[config.mk]
export PLATFORM = asap7
export DESIGN_NAME = mem_wb_pipe
export DESIGN_NICKNAME = d
export VERILOG_FILES = /design/src/rtl/mem_wb_pipe_pkg.sv /design/src/rtl/mem_wb_entry.sv /design/src/rtl/mem_wb_pipe.sv
export SDC_FILE = /design/constraint.sdc
export NUM_CORES = 1
export LEC_CHECK = 0
export BUFFER_PORTS_ARGS = -buffer_cell BUFx3_ASAP7_75t_R
export CORE_MARGIN = 1.2
export CORE_UTILIZATION = 51
export CORNER = TC
export DETAILED_ROUTE_END_ITERATION = 6
export PLACE_DENSITY = 0.79
export SYNTH_ARGS = -nofsm -noshare
export SYNTH_HDL_FRONTEND = slang
export SYNTH_HIERARCHICAL = 1
export SYNTH_MINIMUM_KEEP_SIZE = 0
export SYNTH_SLANG_ARGS = --single-unit
[constraint.sdc]
# times in ps, capacitances in fF
create_clock -name clk -period 260 [get_ports clk]
set_clock_uncertainty 10 [all_clocks]
set_input_delay 39 -clock clk [delete_from_list [all_inputs] [get_ports clk]]
set_output_delay 39 -clock clk [all_outputs]
set_load 1 [all_outputs]
[src/rtl/mem_wb_pipe_pkg.sv]
// +--------------------------------------------------------------------+
// | mem_wb_pipe_pkg : shared FSM encodings and constants for MEM/WB    |
// | Rev 1.0                                                            |
// +--------------------------------------------------------------------+
`default_nettype none

package mem_wb_pipe_pkg;

  typedef enum logic [1:0] {
    ST_EMPTY = 2'd0,
    ST_ONE   = 2'd1,
    ST_FULL  = 2'd2
  } mem_wb_state_t;

  localparam int          ZR_ADDR_DEFAULT = 31;
  localparam logic        RstEnable       = 1'b1;
  localparam logic [63:0] ZeroWord        = 64'h0;

endpackage

`default_nettype wire

[src/rtl/mem_wb_entry.sv]
// +--------------------------------------------------------------------+
// | mem_wb_entry : one loadable write-back entry (wdata/waddr/regwrite)|
// | Rev 1.0                                                            |
// +--------------------------------------------------------------------+
`default_nettype none

module mem_wb_entry
  import mem_wb_pipe_pkg::*;
#(
  parameter int XLEN = 64,
  parameter int RA_W = 5
) (
  input  logic            clk,
  input  logic            rst,
  input  logic            clr,
  input  logic            load,
  input  logic [XLEN-1:0] d_wdata,
  input  logic [RA_W-1:0] d_waddr,
  input  logic            d_regwrite,
  output logic [XLEN-1:0] q_wdata,
  output logic [RA_W-1:0] q_waddr,
  output logic            q_regwrite
);

  always_ff @(posedge clk) begin
    if (rst == RstEnable || clr) begin
      q_wdata    <= XLEN'(ZeroWord);
      q_waddr    <= '0;
      q_regwrite <= 1'b0;
    end else if (load) begin
      q_wdata    <= d_wdata;
      q_waddr    <= d_waddr;
      q_regwrite <= d_regwrite;
    end
  end

endmodule

`default_nettype wire

[src/rtl/mem_wb_pipe.sv]
// +--------------------------------------------------------------------+
// | mem_wb_pipe : 2-entry MEM->WB skid pipeline, optional forwarding   |
// | ports under MEM_WB_FWD_EN.                                  Rev 1.0|
// +--------------------------------------------------------------------+
`default_nettype none

module mem_wb_pipe
  import mem_wb_pipe_pkg::*;
#(
  parameter int XLEN    = 64,
  parameter int RA_W    = 5,
  parameter int ZR_ADDR = ZR_ADDR_DEFAULT
) (
  input  logic            clk,
  input  logic            rst,
  input  logic            flush,
  input  logic            in_valid,
  output logic            in_ready,
  input  logic [XLEN-1:0] in_rdata,
  input  logic [XLEN-1:0] in_result,
  input  logic [RA_W-1:0] in_waddr,
  input  logic            in_memtoreg,
  input  logic            in_regwrite,
  output logic            out_valid,
  input  logic            out_ready,
  output logic [XLEN-1:0] out_wdata,
  output logic [RA_W-1:0] out_waddr,
  output logic            out_we
`ifdef MEM_WB_FWD_EN
  ,
  input  logic [RA_W-1:0] fwd_raddr_a,
  input  logic [RA_W-1:0] fwd_raddr_b,
  output logic            fwd_hit_a,
  output logic            fwd_hit_b,
  output logic [XLEN-1:0] fwd_data
`endif
);

  mem_wb_state_t   state, state_nxt;
  logic            ready_q;
  logic            enq, deq;
  logic            main_load, skid_load, main_from_skid;
  logic [XLEN-1:0] in_wdata;
  logic [XLEN-1:0] main_d_wdata, main_wdata, skid_wdata;
  logic [RA_W-1:0] main_d_waddr, main_waddr, skid_waddr;
  logic            main_d_rw, main_rw, skid_rw;

  assign out_valid = (state != ST_EMPTY);
  assign in_ready  = ready_q;
  assign enq       = in_valid & ready_q;
  assign deq       = out_valid & out_ready;

  // Mux at enqueue so each entry carries only the final write-back data.
  assign in_wdata = in_memtoreg ? in_rdata : in_result;

  always_comb begin
    state_nxt      = state;
    main_load      = 1'b0;
    skid_load      = 1'b0;
    main_from_skid = 1'b0;
    if (flush) begin
      state_nxt = ST_EMPTY;
    end else begin
      case (state)
        ST_EMPTY: begin
          if (enq) begin
            main_load = 1'b1;
            state_nxt = ST_ONE;
          end
        end
        ST_ONE: begin
          if (enq && deq) begin
            main_load = 1'b1;
          end else if (enq) begin
            skid_load = 1'b1;
            state_nxt = ST_FULL;
          end else if (deq) begin
            state_nxt = ST_EMPTY;
          end
        end
        ST_FULL: begin
          if (deq) begin
            main_load      = 1'b1;
            main_from_skid = 1'b1;
            state_nxt      = ST_ONE;
          end
        end
        default: state_nxt = ST_EMPTY;
      endcase
    end
  end

  always_ff @(posedge clk) begin
    if (rst == RstEnable) begin
      state   <= ST_EMPTY;
      ready_q <= 1'b1;
    end else begin
      state   <= state_nxt;
      // Registered so in_ready has no combinational path from out_ready.
      ready_q <= (state_nxt != ST_FULL);
    end
  end

  assign main_d_wdata = main_from_skid ? skid_wdata : in_wdata;
  assign main_d_waddr = main_from_skid ? skid_waddr : in_waddr;
  assign main_d_rw    = main_from_skid ? skid_rw    : in_regwrite;

  mem_wb_entry #(.XLEN(XLEN), .RA_W(RA_W)) u_main (
    .clk        (clk),
    .rst        (rst),
    .clr        (flush),
    .load       (main_load),
    .d_wdata    (main_d_wdata),
    .d_waddr    (main_d_waddr),
    .d_regwrite (main_d_rw),
    .q_wdata    (main_wdata),
    .q_waddr    (main_waddr),
    .q_regwrite (main_rw)
  );

  mem_wb_entry #(.XLEN(XLEN), .RA_W(RA_W)) u_skid (
    .clk        (clk),
    .rst        (rst),
    .clr        (flush),
    .load       (skid_load),
    .d_wdata    (in_wdata),
    .d_waddr    (in_waddr),
    .d_regwrite (in_regwrite),
    .q_wdata    (skid_wdata),
    .q_waddr    (skid_waddr),
    .q_regwrite (skid_rw)
  );

  assign out_wdata = out_valid ? main_wdata : XLEN'(ZeroWord);
  assign out_waddr = out_valid ? main_waddr : '0;
  assign out_we    = out_valid & main_rw & (main_waddr != RA_W'(ZR_ADDR));

`ifdef MEM_WB_FWD_EN
  assign fwd_hit_a = out_we & (out_waddr == fwd_raddr_a);
  assign fwd_hit_b = out_we & (out_waddr == fwd_raddr_b);
  assign fwd_data  = out_wdata;
`endif

endmodule

`default_nettype wire

==> results of run 1 <==
layout make-up:
class	count	area [sq um]
clock buffer	23	5.31
fill	1272	74.7
tap	116	3.38
clock inverter	8	0.729
multi-input combinational	781	76.2
sequential	143	41.7
timing repair buffer	340	41.9
inverter	146	6.43
placed cells by master, fill, tap and decap left out, types with 2 or more instances in the layout:
cell / count
OA21x2: 211
BUFx10: 16
NOR2x1: 133
AND2x4: 50
AND5x1: 2
AND2x2: 223
BUFx4f: 2
OR2x2: 2
INVx5: 2
INVx3: 4
DFFHQNx1: 142
BUFx6f: 68
INVx1: 145
INVx6: 2
BUFx2: 19
OR3x1: 65
NAND2x2: 2
BUFx3: 206
BUFx24: 5
NOR2x2: 13
AO21x2: 51
BUFx12f: 46
AO21x1: 22
logic make-up after synthesis:
| kind of cell | synth area share [%] |
|---|---|
| and+or+nand+nor | 33.9 |
| buffers and inverters | 12.1 |
| DFF | 31.8 |
| AOI/OAI and AO/OA | 22.2 |
worst max-delay path by stage:
stage	to	cells after the start
6_report	out_we	7
2_1_floorplan	u_main/q_wdata[51]	9
4_1_cts	out_we	7
3_3_place_gp	u_main/q_wdata[16]	8
3_5_place_dp	u_skid/q_wdata[41]	7
5_1_grt	out_wdata[48]	7
report_power, final:
part	switching [mW]	internal [mW]	leakage (nW)
Sequential	0.00660	0.665	31.4
Clock	0.279	0.448	8.97
Combinational	0.127	0.201	178
Total	0.413	1.31	218
registers in the layout (all words and copies together) (netlist names):
signal             flops
u_main/q_waddr         5
in_ready               1
u_main/q_wdata        64
u_skid/q_waddr         5
u_main/q_regwrite      1
state                  2
u_skid/q_regwrite      1
u_skid/q_wdata        64
per-layer routing:
metal | up-vias | wire (um) | GRT usage [%]
M1 | 4157 | - | -
M2 | 5255 | 1200 | 23.6
M3 | 588 | 1510 | 21.8
M4 | 156 | 244 | 2.74
M5 | 0 | 175 | 4.16
M6 | 0 | 0 | 0
M7 | - | 0 | 0
worst reg2reg max path, stage delays in order (launching register included):
cell      delay [ps]
DFFHQNx1          57
BUFx3             26
BUFx3             19
NAND2x2           12
NOR2x1            11
OA21x2            35
BUFx6f            26
BUFx12f           20
BUFx12f           29
NOR2x2            12
OA21x2            22
what timing repair did:
item	in CTS	in global routing
pin swaps	13	14
endpoints found under the hold margin	9	4
gates resized for setup	178	53
setup buffers	23	5
hold buffers	13	4
setup endpoints to repair	210	211
gates cloned	32	5
==> impl_metrics.py, run 1 <==
metrics = {
    "outcome": {
        "status": "finished, violations left",
        "violations": "negative setup slack",
    },
    "synth": {
        "avgSynthCellArea_sq_um": 0.113,
        "synth_nets": 1297,
        "yosysTopAreaCellShare_pct": 31.8,
        "yosys_warnings": 34,
        "synth_common_cells": "257 x AND2x2, 211 x OA21x2, 145 x INVx1, 145 x NOR2x1, 143 x DFFHQNx1",
        "yosys-top-cells-area": "DFFHQNx1 32%, AND2x2 17%, OA21x2 16%",
        "synthCells": 1157,
        "synth_seq_cells": 143,
        "synth_seq_area_share_pct": 31.8,
        "yosysMostFrequentCell": "AND2x2",
        "ys.flop_type": "DFFHQNx1",
        "synth_top_area_cell": "DFFHQNx1",
        "syn_area_sq_um": 131,
        "synth.distinct_cells": 25,
        "postSynth.asyncResetShare_pct": 0,
    },
    "sta": {
        "timing.fmax_mhz": 2960,
        "setup_violations": 211,
        "setup_tns_ps": -8001,
        "drv_slew": 0,
        "rsz0062_at_grt": "true",
        "fin_ws_ps": -77.8,
        "finalCritPeriodShare_pct": 130,
        "hold_ws_ps": 5.38,
        "slew_headroom_pct": 72.1,
        "worstMarginPinSlew_ps": 89.2,
        "hold_viol_final": 0,
        "layout_min_cycle_time_ps": 338,
    },
    "routing": {
        "vias_per_cell": 6.52,
        "wl_per_cell_um": 2.01,
        "drt_iter0_drc": 205,
        "routed_wirelength_um": 3120,
        "drt-pass1-iter-count": 4,
        "antenna_left": 0,
        "drc": 0,
        "num_vias": 10200,
    },
    "clock_network": {
        "htreeDepth": 4,
        "clkLatencyLatePin_ps": 84,
        "cts_root_buf": "BUFx4",
        "clkTransAtPathRegs_ps": 15,
        "tritoncts": "done",
        "clk_path_buf_depth": 2,
        "cts_buffers": 17,
        "cts_sinks": 143,
    },
    "setup_path": {
        "arrival_ps": 289,
        "crit_fanout": 5,
        "slowest_delay_ps": 57,
        "rrSetupSlack_ps": -34,
        "required_ps": 211,
        "cpLargestDelayFamily": "buffers and inverters",
        "cp-start-kind": "register",
        "crit_buf_inv": 5,
        "reg2regPathDepth": 10,
        "timing.rr.start": "state[0]",
        "crit_chain": "BUFx3, BUFx6f, NAND2x2, BUFx6f, BUFx6f, AND3x1, BUFx3",
        "path_class": "register to output port",
        "worst_path_most_repeated_cell": "BUFx6f",
        "crit_path_end_kind": "output port",
        "crit_start": "state[0]",
        "rr_endpoint": "u_main/q_wdata[52]",
        "crit_slowest_cell": "DFFHQNx1",
    },
    "die": {
        "initial_core_util_pct": 52.3,
        "die_h_um": 18.4,
        "die_area_sq_um": 340,
        "core_area_sq_um": 250,
        "rows": 58,
        "io_pins": 212,
        "die_width_um": 18.4,
    },
    "global_routing": {
        "grt_pass1_wl_um": 4790,
        "grt_pass1_vias": 9692,
        "grtUsageTotal_pct": 10.7,
        "gr-total-overflow": 0,
        "grt_start_max_net_pins": 50,
    },
    "power_and_ir_drop": {
        "total_power_mw": 1.73,
        "powerDensity_nw_per_um2": 9830,
        "power_leakage_nw": 218,
        "ir_worst_vdd_mv": 5.60,
    },
    "min_path": {
        "worst_hold_path_type": "input pin to register",
        "hold_path.startpoint": "in_waddr[1]",
        "hold_end": "u_skid/q_waddr[1]",
        "hold_depth": 4,
    },
    "placement": {
        "dp_slack_ps": -14.8,
        "dpl_cell_area_sq_um": 150,
        "gp_congestion": 0.554,
        "placedCellCount": 1449,
        "dpl.hpwl_um": 1960,
        "portBuffers": 211,
    },
    "layout": {
        "drive_gt1_share_pct": 64.3,
        "layout.nets": 1569,
        "utilization_pct": 70.2,
        "syn2layout_area_growth_pct": 34.1,
        "diodes": 0,
        "final_cells": 1557,
        "final_cell_area_sq_um": 176,
    },
    "run": {
        "max_cap_violations": 0,
    },
}
(Power assumes the default switching activity.)
==> inputs of run 2 (changes only) <==
Settings changed: MAX_ROUTING_LAYER set to M5, SYNTH_HIERARCHICAL 1 to not set, SYNTH_MINIMUM_KEEP_SIZE 0 to not set.
==> run 2 against run 1 <==
  * The run still ends with negative setup slack unresolved
  * Count of clock-buffer cells in the layout stayed put
  * Die area is 1.5% higher
  * Synthesized area is 1.7% higher
  * Critical path depth stayed put
  * Clock power hardly changed
  * Register-to-register slack hardly changed
  * Combinational power is 4% higher
  * Global-route usage is 5.2 points higher
  * Critical path type unchanged
  * Highest routed layer unchanged
==> impl_metrics.py, run 2 <==
metrics = {
    "outcome": {
        "status": "finished, violations left",
        "violations": "negative setup slack",
    },
    "layout": {
        "syn2layout_area_growth_pct": 37.3,
        "mostFrequentLayoutCells": "194 x BUFx3, 142 x DFFHQNx1, 94 x AND2x2",
        "layout_commonest_cell": "BUFx3",
        "layout.nets": 1493,
        "diodes": 0,
        "drive_gt1_share_pct": 56.1,
        "top_regs": "u_main.q_wdata: 64 flops, u_skid.q_wdata: 64 flops",
        "final_cells": 1483,
        "utilization_pct": 71.4,
        "fillers": 1124,
    },
    "die": {
        "die_area_sq_um": 345,
        "io_pins": 212,
        "rows": 59,
        "die_h_um": 18.6,
        "die_width_um": 18.6,
        "core_area_sq_um": 256,
        "initial_core_util_pct": 52.0,
    },
    "setup_path": {
        "required_ps": 211,
        "arrival_ps": 293,
        "crit_slowest_cell": "DFFHQNx2",
        "worst_path_most_repeated_cell": "BUFx6f",
        "crit_chain": "BUFx6f, BUFx6f, NAND2x2, BUFx6f, BUFx12f, AND3x1, BUFx3",
        "slowest_delay_ps": 63,
        "path_class": "register to output port",
        "cp-start-kind": "register",
        "crit_path_end_kind": "output port",
        "crit_fanout": 8,
    },
    "placement": {
        "portBuffers": 211,
        "placedCellCount": 1319,
        "dpl.hpwl_um": 2250,
        "gp_congestion": 0.626,
    },
    "power_and_ir_drop": {
        "sequentialPowerShare_pct": 38.8,
        "comb_power_share_pct": 19.5,
        "total_power_mw": 1.74,
        "p_sw_mw": 0.443,
        "p_int_mw": 1.30,
        "powerDensity_nw_per_um2": 9510,
        "ir_worst_vdd_mv": 5.08,
        "switching_share_pct": 25.5,
        "clkPwrFrac_pct": 41.6,
        "power_leakage_nw": 212,
    },
    "clock_network": {
        "htreeDepth": 4,
        "cts_root_buf": "BUFx4",
        "clkLatencyLatePin_ps": 83,
        "cts_sinks": 143,
        "clkTransAtPathRegs_ps": 15,
        "tritoncts": "done",
        "clk_path_buf_depth": 2,
        "cts_buffers": 17,
    },
    "routing": {
        "wl_per_cell_um": 2.53,
        "m4_length_um": 406,
        "wirelength_m2_um": 1320,
        "vias_per_cell": 7.91,
        "drt-pass1-iter-count": 4,
        "routed_wirelength_um": 3760,
        "num_vias": 11700,
        "drc": 0,
        "route.m3.wl_um": 1840,
        "antenna_left": 0,
        "drt_iter0_drc": 240,
    },
    "synth": {
        "syn_area_sq_um": 133,
        "synth_top_area_cell": "DFFHQNx1",
        "avgSynthCellArea_sq_um": 0.126,
        "yosys-top-cells-area": "DFFHQNx1 31%, AOI221x1 11%, AND2x2 8.7%",
        "synth_seq_area_share_pct": 31.3,
        "synth_nets": 1195,
        "yosysMostFrequentCell": "DFFHQNx1",
        "synth_common_cells": "143 x DFFHQNx1, 133 x AND2x2, 100 x BUFx2",
        "yosys_warnings": 1,
        "synth_seq_cells": 143,
        "synth.distinct_cells": 22,
        "ys.flop_type": "DFFHQNx1",
        "postSynth.asyncResetShare_pct": 0,
        "yosysTopAreaCellShare_pct": 31.3,
        "synthCells": 1055,
    },
    "sta": {
        "setup_tns_ps": -8102,
        "hold_viol_final": 0,
        "finalCritPeriodShare_pct": 131,
        "drv_slew": 0,
        "timing.fmax_mhz": 2930,
        "worstMarginPinSlew_ps": 113,
        "layout_min_cycle_time_ps": 342,
        "hold_ws_ps": 5.28,
        "setup_violations": 210,
        "slew_headroom_pct": 64.8,
        "rsz0062_at_grt": "true",
        "fin_ws_ps": -81.7,
    },
    "global_routing": {
        "gr-total-overflow": 0,
        "grtUsageTotal_pct": 15.9,
        "grt_pass1_wl_um": 5490,
        "grt_pass1_vias": 10600,
        "grt_start_max_net_pins": 83,
    },
    "run": {
        "max_cap_violations": 0,
    },
    "min_path": {
        "worst_hold_path_type": "input pin to register",
    },
}
[run 2: cell count changes after synthesis, moves of 51 or more]
| cell | change |
|---|---|
| NOR2x1 | -142 |
| OA21x2 | -137 |
| AND2x2 | -124 |
| AND3x1 | +71 |
| AOI221x1 | +70 |
| OA211x2 | +70 |
| NAND2x1 | +69 |
| AND5x1 | +68 |
| AOI21x1 | +63 |
| BUFx2 | +63 |
| INVx1 | -63 |
| OR3x1 | -63 |
| AO21x2 | -51 |
[run 2: worst paths after layout]
check / from / end / slack (ps) / cells after the start
max: state[0] / out_we / -82 / 7
min reg2reg: u_main.q_wdata[47] / u_main.q_wdata[47] / 71 / 3
max reg2reg: state[0] / u_main.q_wdata[10] / -34 / 8
min: flush / state[1] / 5 / 5
[run 2: logic make-up after synthesis]
group                  count (synthesis)  share of synthesized area [%]
AO/OA/AOI/OAI                        343                           32.4
buffers and inverters                211                           11.2
AND/OR/NAND/NOR                      358                           25.1
flip-flops                           143                           31.3
[run 2: through the flow]
step,setup WS [ps],area [sq um]
final,-81.7,183
after global routing,-91.1,183
after CTS,-81.9,174
after detailed placement,-11.5,152
after global placement,-10.3,152
after floorplan,-11.1,133
[run 2: critical path, delay by kind of cell (launching register included)]
| kind | cells | cell delay (ps) |
|---|---|---|
| buffers and inverters | 5 | 105 |
| and+or+nand+nor | 2 | 39 |
| DFF | 1 | 63 |
[run 2: cell type report]
class / count / area [sq um] / area share (%)
Clock inverter: 8 / 0.744 / 0.407
Inverter: 83 / 3.72 / 2.03
Timing Repair Buffer: 407 / 46.7 / 25.5
Sequential cell: 143 / 41.7 / 22.8
Tap cell: 118 / 3.44 / 1.88
Multi-Input combinational cell: 701 / 81.3 / 44.5
Clock buffer: 23 / 5.26 / 2.88
[run 2: repair_timing]
item	4_1_cts	5_1_grt
setup endpoints to repair	155	202
pin swaps	11	27
setup buffers	14	5
endpoints found under the hold margin	142	0
resized for setup	128	137
hold buffers	78	0
cloned	20	21
[run 2: routing by layer]
metal	global-route usage (%)	share of wire, %	vias to the layer above
M5	4.17	5.1	0
M2	28.3	35	6253
M7	-	0	-
M6	-	0	0
M1	-	-	4410
M4	3.26	11	168
M3	24.0	49	901
[run 2: power by group through the flow]
stage                     clock [mW]  sequential (mW)  combinational [mW]
after floorplan                    0            0.696               0.187
after global placement             0            0.696               0.261
after detailed placement           0            0.696               0.262
after CTS                      0.724            0.675               0.326
after global routing           0.747            0.674               0.353
final                          0.724            0.675               0.340
==> inputs of run 3 (changes only) <==
Settings changed: CORE_UTILIZATION 51 to 52, CTS_BUF_LIST set to BUFx8_ASAP7_75t_R, MAX_ROUTING_LAYER M5 to not set, PLACE_DENSITY 0.79 to 0.8.
==> run 3 against run 2 <==
  * The run still ends with negative setup slack unresolved
  * First-iteration DRC count increased by 11%
  * Count of clock-buffer cells in the layout decreased by 3
  * Flip-flop and latch count unchanged
  * Largest cell class unchanged
==> impl_metrics.py, run 3 (synthesis gave the netlist of run 2 again) <==
metrics = {
    "outcome": {
        "status": "finished, violations left",
        "violations": "negative setup slack",
    },
    "routing": {
        "top_layer": "M5",
        "drt-pass1-iter-count": 4,
        "wl_per_cell_um": 2.59,
        "route.m3.wl_um": 1770,
        "antenna_left": 0,
        "m4_length_um": 440,
        "num_vias": 11300,
        "drc": 0,
        "wirelength_m2_um": 1270,
        "drt_iter0_drc": 266,
        "vias_per_cell": 8.05,
        "routed_wirelength_um": 3640,
    },
    "clock_network": {
        "clk_path_buf_depth": 2,
        "cts_root_buf": "BUFx8",
        "clkTransAtPathRegs_ps": 17,
        "cts_buffers": 17,
        "clkLatencyLatePin_ps": 63,
        "cts_sinks": 143,
        "tritoncts": "done",
        "htreeDepth": 4,
    },
    "setup_path": {
        "required_ps": 300,
        "crit_fanout": 6,
        "arrival_ps": 350,
        "cpLargestDelayFamily": "buffers and inverters",
        "path_class": "register to register",
        "crit_slowest_cell": "OR5x2",
        "worst_path_most_repeated_cell": "BUFx6f",
        "cp-start-kind": "register",
        "crit_chain": "BUFx3, BUFx6f, OR5x2, BUFx6f, BUFx6f, BUFx12f, NAND2x1, OA211x2",
        "slowest_delay_ps": 72,
        "crit_buf_inv": 5,
        "crit_path_end_kind": "register",
    },
    "global_routing": {
        "grt_pass1_wl_um": 5150,
        "grt_start_max_net_pins": 80,
        "grtUsageTotal_pct": 11.5,
        "gr-total-overflow": 0,
        "grt_pass1_vias": 9995,
    },
    "layout": {
        "mostFrequentLayoutCells": "228 x BUFx3, 142 x DFFHQNx1, 126 x AND2x2",
        "fillers": 1237,
        "top_regs": "u_main.q_wdata: 64 flops, u_skid.q_wdata: 64 flops",
        "diodes": 0,
        "drive_gt1_share_pct": 53.6,
        "utilization_pct": 68.1,
        "syn2layout_area_growth_pct": 27.5,
        "layout_commonest_cell": "BUFx3",
        "layout.nets": 1415,
    },
    "sta": {
        "setup_violations": 211,
        "layout_min_cycle_time_ps": 309,
        "finalCritPeriodShare_pct": 119,
        "fin_ws_ps": -49.3,
        "setup_tns_ps": -8387,
        "hold_viol_final": 0,
        "slew_headroom_pct": 40.1,
        "rsz0062_at_grt": "true",
        "timing.fmax_mhz": 3230,
        "drv_slew": 0,
        "worstMarginPinSlew_ps": 192,
    },
    "placement": {
        "dpl.hpwl_um": 2210,
        "gp_congestion": 0.563,
        "portBuffers": 211,
    },
    "power_and_ir_drop": {
        "powerDensity_nw_per_um2": 9020,
        "power_leakage_nw": 187,
        "ir_worst_vdd_mv": 4.18,
    },
    "min_path": {
        "worst_hold_path_type": "input pin to register",
    },
    "die": {
        "die_width_um": 18.4,
        "rows": 58,
        "core_area_sq_um": 249,
        "initial_core_util_pct": 53.4,
        "io_pins": 212,
        "die_h_um": 18.4,
        "die_area_sq_um": 339,
    },
    "run": {
        "max_cap_violations": 0,
    },
}
[run 3: changes by cell type in the layout (fill, tap and decap cells not counted), moves of 12 or more]
cell	change
BUFx10	-15
BUFx3	+34
BUFx2	-74
BUFx12f	-12
BUFx8	+20
BUFx6f	-34
AND2x4	-32
AND2x2	+32
[run 3: path summary, 6_finish.rpt]
path | startpoint | end | cells past startpoint | slack [ps]
max | state[0] | u_skid.q_wdata[18] | 8 | -49
min | rst | state[1] | 4 | 12
max reg2reg | state[0] | u_skid.q_wdata[18] | 8 | -49
min reg2reg | u_skid.q_wdata[24] | u_skid.q_wdata[24] | 2 | 72
[run 3: routing by layer]
| layer | global-route usage [%] | vias up |
|---|---|---|
| M1 | - | 4258 |
| M2 | 26.9 | 5960 |
| M3 | 22.8 | 924 |
| M4 | 3.13 | 162 |
| M5 | 3.61 | 0 |
| M6 | 0 | 0 |
| M7 | 0 | - |
[run 3: what timing repair did]
item	CTS	global route
setup buffers	9	13
hold buffers	7	0
endpoints found under the setup margin	146	211
endpoints found under the hold margin	7	0
pin swaps	9	35
gates resized for setup	49	142
cloned	12	29
[run 3: worst reg2reg max path: stages, from the launching register on]
cell	delay [ps]
DFFHQNx2	63
BUFx3	24
BUFx6f	19
OR5x2	73
BUFx6f	30
BUFx6f	18
BUFx12f	19
NAND2x1	12
OA211x2	29
[run 3: report_power, final]
group	internal (mW)	total [mW]	switching (mW)
Clock	0.283	0.554	0.272
Sequential	0.669	0.673	0.00471
Combinational	0.157	0.306	0.149
[run 3: through the flow]
step                instance area (sq um)  cells  power [mW]  worst slack (ps)  hold slack, ps
finish                                170   1404        1.53             -49.3            11.5
global route                          170   1404        1.56             -54.8            10.7
CTS                                   160   1367        1.50             -44.9            7.48
detailed placement                    151   1307       0.957             -13.9            61.2
global placement                      151   1307       0.955             -7.99            61.5
floorplan                             133   1055       0.883             -11.1            41.1
[run 3: final cells by class]
type	count	area [sq um]	share of cell area (%)
multi-input combinational	702	79.7	46.9
tap	116	3.38	1.99
clock inverter	12	1.06	0.626
inverter	83	3.72	2.19
clock buffer	20	3.50	2.06
timing repair buffer	328	36.9	21.7
sequential	143	41.7	24.5
